[src/rtl/argmax_classifier.sv]
// Sequential argmax over NUM_CLASSES signed neuron scores: one comparison per cycle, valid/ready result.
// Optional second-largest tracking and margin output when ARGMAX_MARGIN_EN is defined.
module argmax_classifier #(
  parameter int unsigned NUM_CLASSES = 10,
  parameter int unsigned SCORE_W     = 26
) (
  input  logic                           clk,
  input  logic                           rst,
  input  logic [NUM_CLASSES*SCORE_W-1:0] scores,
  input  logic                           scores_valid,
  input  logic                           out_ready,
  output logic                           out_valid,
  output logic [3:0]                     class_id,
  output logic [SCORE_W-1:0]             max_score,
`ifdef ARGMAX_MARGIN_EN
  output logic [SCORE_W:0]               margin,
`endif
  output logic                           busy,
  output logic                           overrun
);

  localparam int unsigned IW = $clog2(NUM_CLASSES + 1);
  localparam int unsigned CW = $clog2(NUM_CLASSES);

  typedef enum logic [1:0] {IDLE, SCAN, DONE} state_t;

  state_t                    state, state_next;
  logic signed [SCORE_W-1:0] sc [NUM_CLASSES];
  logic signed [SCORE_W-1:0] best;
  logic signed [SCORE_W-1:0] cur;
  logic [3:0]                best_idx;
  logic [IW-1:0]             idx;
  logic                      accept;
  logic                      last;
  logic                      replace;
`ifdef ARGMAX_MARGIN_EN
  logic signed [SCORE_W-1:0] second;
`endif

  always_comb begin
    accept     = scores_valid && ((state == IDLE) || ((state == DONE) && out_ready));
    // idx == NUM_CLASSES is a finalise cycle that makes the result land NUM_CLASSES edges after capture
    last       = (idx == IW'(NUM_CLASSES));
    cur        = sc[idx[CW-1:0]];
    replace    = (state == SCAN) && !last && (cur > best);
    state_next = state;
    unique case (state)
      IDLE:    if (accept) state_next = SCAN;
      SCAN:    if (last) state_next = DONE;
      DONE:    if (out_ready) state_next = accept ? SCAN : IDLE;
      default: state_next = IDLE;
    endcase
  end

  always_ff @(posedge clk or posedge rst) begin
    if (rst) state <= IDLE;
    else     state <= state_next;
  end

  always_ff @(posedge clk or posedge rst) begin
    if (rst) begin
      for (int unsigned k = 0; k < NUM_CLASSES; k++) sc[k] <= '0;
      best      <= '0;
      best_idx  <= '0;
      idx       <= '0;
      class_id  <= '0;
      max_score <= '0;
      overrun   <= 1'b0;
`ifdef ARGMAX_MARGIN_EN
      second    <= '0;
      margin    <= '0;
`endif
    end else begin
      if (scores_valid && !accept) overrun <= 1'b1;
      if (accept) begin
        for (int unsigned k = 0; k < NUM_CLASSES; k++) sc[k] <= scores[k*SCORE_W +: SCORE_W];
        best     <= scores[SCORE_W-1:0];
        best_idx <= '0;
        idx      <= IW'(1);
`ifdef ARGMAX_MARGIN_EN
        second   <= {1'b1, {(SCORE_W-1){1'b0}}};
`endif
      end else if (state == SCAN) begin
        if (last) begin
          class_id  <= best_idx;
          max_score <= best;
`ifdef ARGMAX_MARGIN_EN
          margin    <= {best[SCORE_W-1], best} - {second[SCORE_W-1], second};
`endif
        end else begin
          idx <= idx + IW'(1);
          if (replace) begin
            best     <= cur;
            best_idx <= 4'(idx);
`ifdef ARGMAX_MARGIN_EN
            second   <= best;
`endif
          end
`ifdef ARGMAX_MARGIN_EN
          else if (cur > second) second <= cur;
`endif
        end
      end
    end
  end

  assign out_valid = (state == DONE);
  assign busy      = (state != IDLE);

endmodule

[config.mk]
export PLATFORM = asap7
export DESIGN_NAME = argmax_classifier
export DESIGN_NICKNAME = d
export VERILOG_FILES = /design/src/rtl/argmax_classifier.sv
export SDC_FILE = /design/constraint.sdc
export NUM_CORES = 1
export LEC_CHECK = 0
export BUFFER_PORTS_ARGS = -buffer_cell BUFx2_ASAP7_75t_R
export CAP_MARGIN = 20
export CORE_MARGIN = 0.5
export CORE_UTILIZATION = 50
export CORNER = WC
export CTS_BUF_LIST = BUFx16f_ASAP7_75t_R
export CTS_CLUSTER_DIAMETER = 10
export DETAILED_ROUTE_END_ITERATION = 12
export PLACE_DENSITY = 0.73
export RECOVER_POWER = 50
export SYNTH_ARGS = -nofsm -noshare
export SYNTH_HDL_FRONTEND = slang
export SYNTH_SLANG_ARGS = --single-unit
[constraint.sdc]
# times in ps, capacitances in fF
create_clock -name clk -period 2430 [get_ports clk]
set_clock_uncertainty 10 [all_clocks]
set_input_delay 486 -clock clk [delete_from_list [all_inputs] [get_ports clk]]
set_output_delay 486 -clock clk [all_outputs]
set_load 0.5 [all_outputs]
==> flow_metrics.py <==
metrics = {
    "run_status": {
        "status": "complete, but fails checks",
        "violations": "max-capacitance violations, max-slew violations",
    },
    "critical_path": {
        "r2r_slack_ps": 1241,
        "critical_path_arrival_ps": 1360,
        "worstPathRequired_ps": 2486,
        "timing.rr.end": "best[14]",
        "crit_path_start_kind": "input port",
        "crit_fanout": 88,
        "r2r-start": "idx[0]",
        "cp-end-kind": "flop",
        "ff2ff_path_depth": 14,
        "startpoint": "out_ready",
        "critPathKind": "input port to flop",
    },
    "sta": {
        "min_period_over_period": 0.536,
        "slew_headroom": -1.36,
        "layout_setup_ws_ps": 1126,
        "setup_violations": 0,
        "slew_viol_final": 291,
        "fmax_mhz": 767,
        "fin_crit_ps": 1304,
        "hold_violations": 0,
        "rsz0062_at_grt": "no",
        "worstMarginPinSlew_ps": 754,
        "timing.setup.tns_ps": 0,
    },
    "job": {
        "cap_viol_max_count": 1,
    },
    "drt": {
        "detail-route-antenna-nets": 0,
        "drtPass1Iterations": 6,
        "drt_iter0_markers": 581,
        "viasPerCell": 7.57,
        "wl_mm": 6.16,
        "drc_errors": 0,
        "wl_per_cell_um": 2.54,
        "vias": 18400,
    },
    "power": {
        "power_density_nw_per_um2": 2580,
        "ir_worst_vdd_mv": 1.01,
        "finalPower_mw": 0.760,
        "leakage_nw": 2630,
    },
    "floorplan": {
        "num_rows": 83,
        "fp.dieArea_um2": 559,
        "initial_utilization": 0.507,
        "ios": 297,
        "die_y_um": 23.7,
        "core_area_um2": 506,
        "fp.dieW_um": 23.7,
    },
    "final_layout": {
        "layout-drive-gt1-share": 0.398,
        "fill_cells": 2673,
        "diodes": 0,
        "final_cell_mix": "DFFASRHQNx1 (327), TIEHIx1 (327), BUFx2 (307)",
        "syn_to_final_growth_pct": 14.7,
        "nNetsFinal": 2514,
    },
    "clocking": {
        "ctsHoldBuffers": 0,
        "clock_latency_ps": 103,
        "cts-resized-gates": 0,
        "root_buffer": "BUFx16f",
        "cts_setup_buffers": 0,
        "clk_pin_slew_worst_paths_ps": 20,
        "tritoncts": "built",
        "cts_made_buffers": 21,
        "cts_htree_levels": 1,
        "clkSinkCount": 327,
        "clockBufferDepth": 3,
    },
    "global_route": {
        "grt_pass1_vias": 16500,
        "grt_max_degree": 101,
        "grt_usage": 0.130,
        "grt_pass1_wl_mm": 9.18,
        "gr-total-overflow": 0,
    },
    "yosys": {
        "syn_inst": 1735,
        "avgSynthCellArea_um2": 0.148,
        "ys_seq_elements": 327,
        "yosysWarnings": 1,
        "ys_seq_area_frac": 0.483,
        "synth_cell_types": 46,
        "netlist_area_um2": 257,
    },
    "place": {
        "portBuffers": 296,
        "routabilityCongestion": 0.590,
        "dpl_worst_slack_ps": 1153,
        "place_hpwl_mm": 4.43,
    },
    "worst_hold_path": {
        "hold_start": "overrun",
        "holdPathEnd": "overrun",
        "min_path_type": "flop to flop",
        "worstHoldPathCells": 1,
    },
}
-- worst max path at each step --
stage	slack (ps)	cells past startpoint	endpoint
finish	1126	7	sc[202]
global route	1085	4	sc[232]
CTS	1259	14	best[24]
detailed placement	1153	7	sc[69]
global placement	1166	7	sc[95]
floorplan	337	1	best[0]
-- logic make-up after synthesis --
family,share of synthesized area
AO/OA/AOI/OAI,0.240
XOR/XNOR,0.0146
adder cells (fa/ha/maj),0.00460
buffers and inverters,0.0742
flip-flops,0.483
other,0.000170
AND/OR/NAND/NOR,0.184
-- through the flow --
| step | util | area, um^2 | hold slack (ps) | instances |
|---|---|---|---|---|
| 2_1_floorplan | - | 271 | 67.7 | 2061 |
| 3_3_place_gp | 0.565 | 286 | 71.9 | 2393 |
| 3_5_place_dp | 0.565 | 286 | 72.4 | 2393 |
| 4_1_cts | 0.582 | 295 | 72.2 | 2428 |
| 5_1_grt | 0.582 | 294 | 76.7 | 2428 |
| 6_report | 0.582 | 294 | 70.3 | 2428 |
-- cell usage after synthesis, drive strengths merged --
cell type / instances / area share
DFFASRHQN: 327 / 0.48
OA21: 294 / 0.12
NAND2: 293 / 0.10
BUF: 151 / 0.053
INV: 123 / 0.021
AO21: 116 / 0.040
AND2: 79 / 0.027
OA211: 69 / 0.031
OR2: 68 / 0.023
OR3: 41 / 0.014
NOR2: 29 / 0.0099
AO221: 16 / 0.0091
XNOR2: 16 / 0.010
AO32: 14 / 0.0064
AOI22: 13 / 0.0074
AOI221: 12 / 0.0095
AO22: 10 / 0.0051
MAJ: 9 / 0.0046
OAI21: 9 / 0.0041
AND3: 7 / 0.0024
XOR2: 7 / 0.0044
AND4: 5 / 0.0020
AOI21: 5 / 0.0023
NAND3: 4 / 0.0025
OAI22: 4 / 0.0023
AO222: 3 / 0.0020
OR4: 3 / 0.0012
OA22: 2 / 0.0011
AO31: 1 / 0.00091
AOI211: 1 / 0.00068
NOR3: 1 / 0.00063
OA31: 1 / 0.00085
OR5: 1 / 0.00045
TIEHI: 1 / 0.00017
-- final cells by class --
cell class	count	area (um^2)	share of cell area
tap	166	4.84	0.0164
tie	327	14.3	0.0486
clock inverter	14	2.06	0.00699
inverter	123	5.44	0.0185
multi-input combinational	1133	114	0.386
sequential	327	124	0.421
timing repair buffer	317	23.4	0.0796
clock buffer	21	6.74	0.0229
-- critical path: stages --
cell and delay (ps):
BUFx2 26, OA21x2 58, NAND2x1 186, BUFx5 170, BUFx5 147, BUFx5 154, OA21x2 71
-- state kept, by name, summed over array words and instances (netlist names) --
register and cells:
best 26, best_idx 4, class_id 4, idx 4, max_score 26, overrun 1
sc 260, state 2
-- metal layers --
metal  vias to the layer above  GRT usage  wire length [um]
M5                           0     0.0247               208
M4                         218     0.0307               714
M7                           -          0                 0
M1                        6482          -                 -
M3                        1391      0.261              3010
M2                       10300      0.324              2220
M6                           0          0                 0
-- report_power, final --
part	internal, mW	leakage [nW]	switching [mW]
clock network	0.0489	168	0.0465
registers	0.223	873	0.0433
logic	0.205	1590	0.190
total	0.477	2630	0.280
Power figures use the tool's default switching activity.
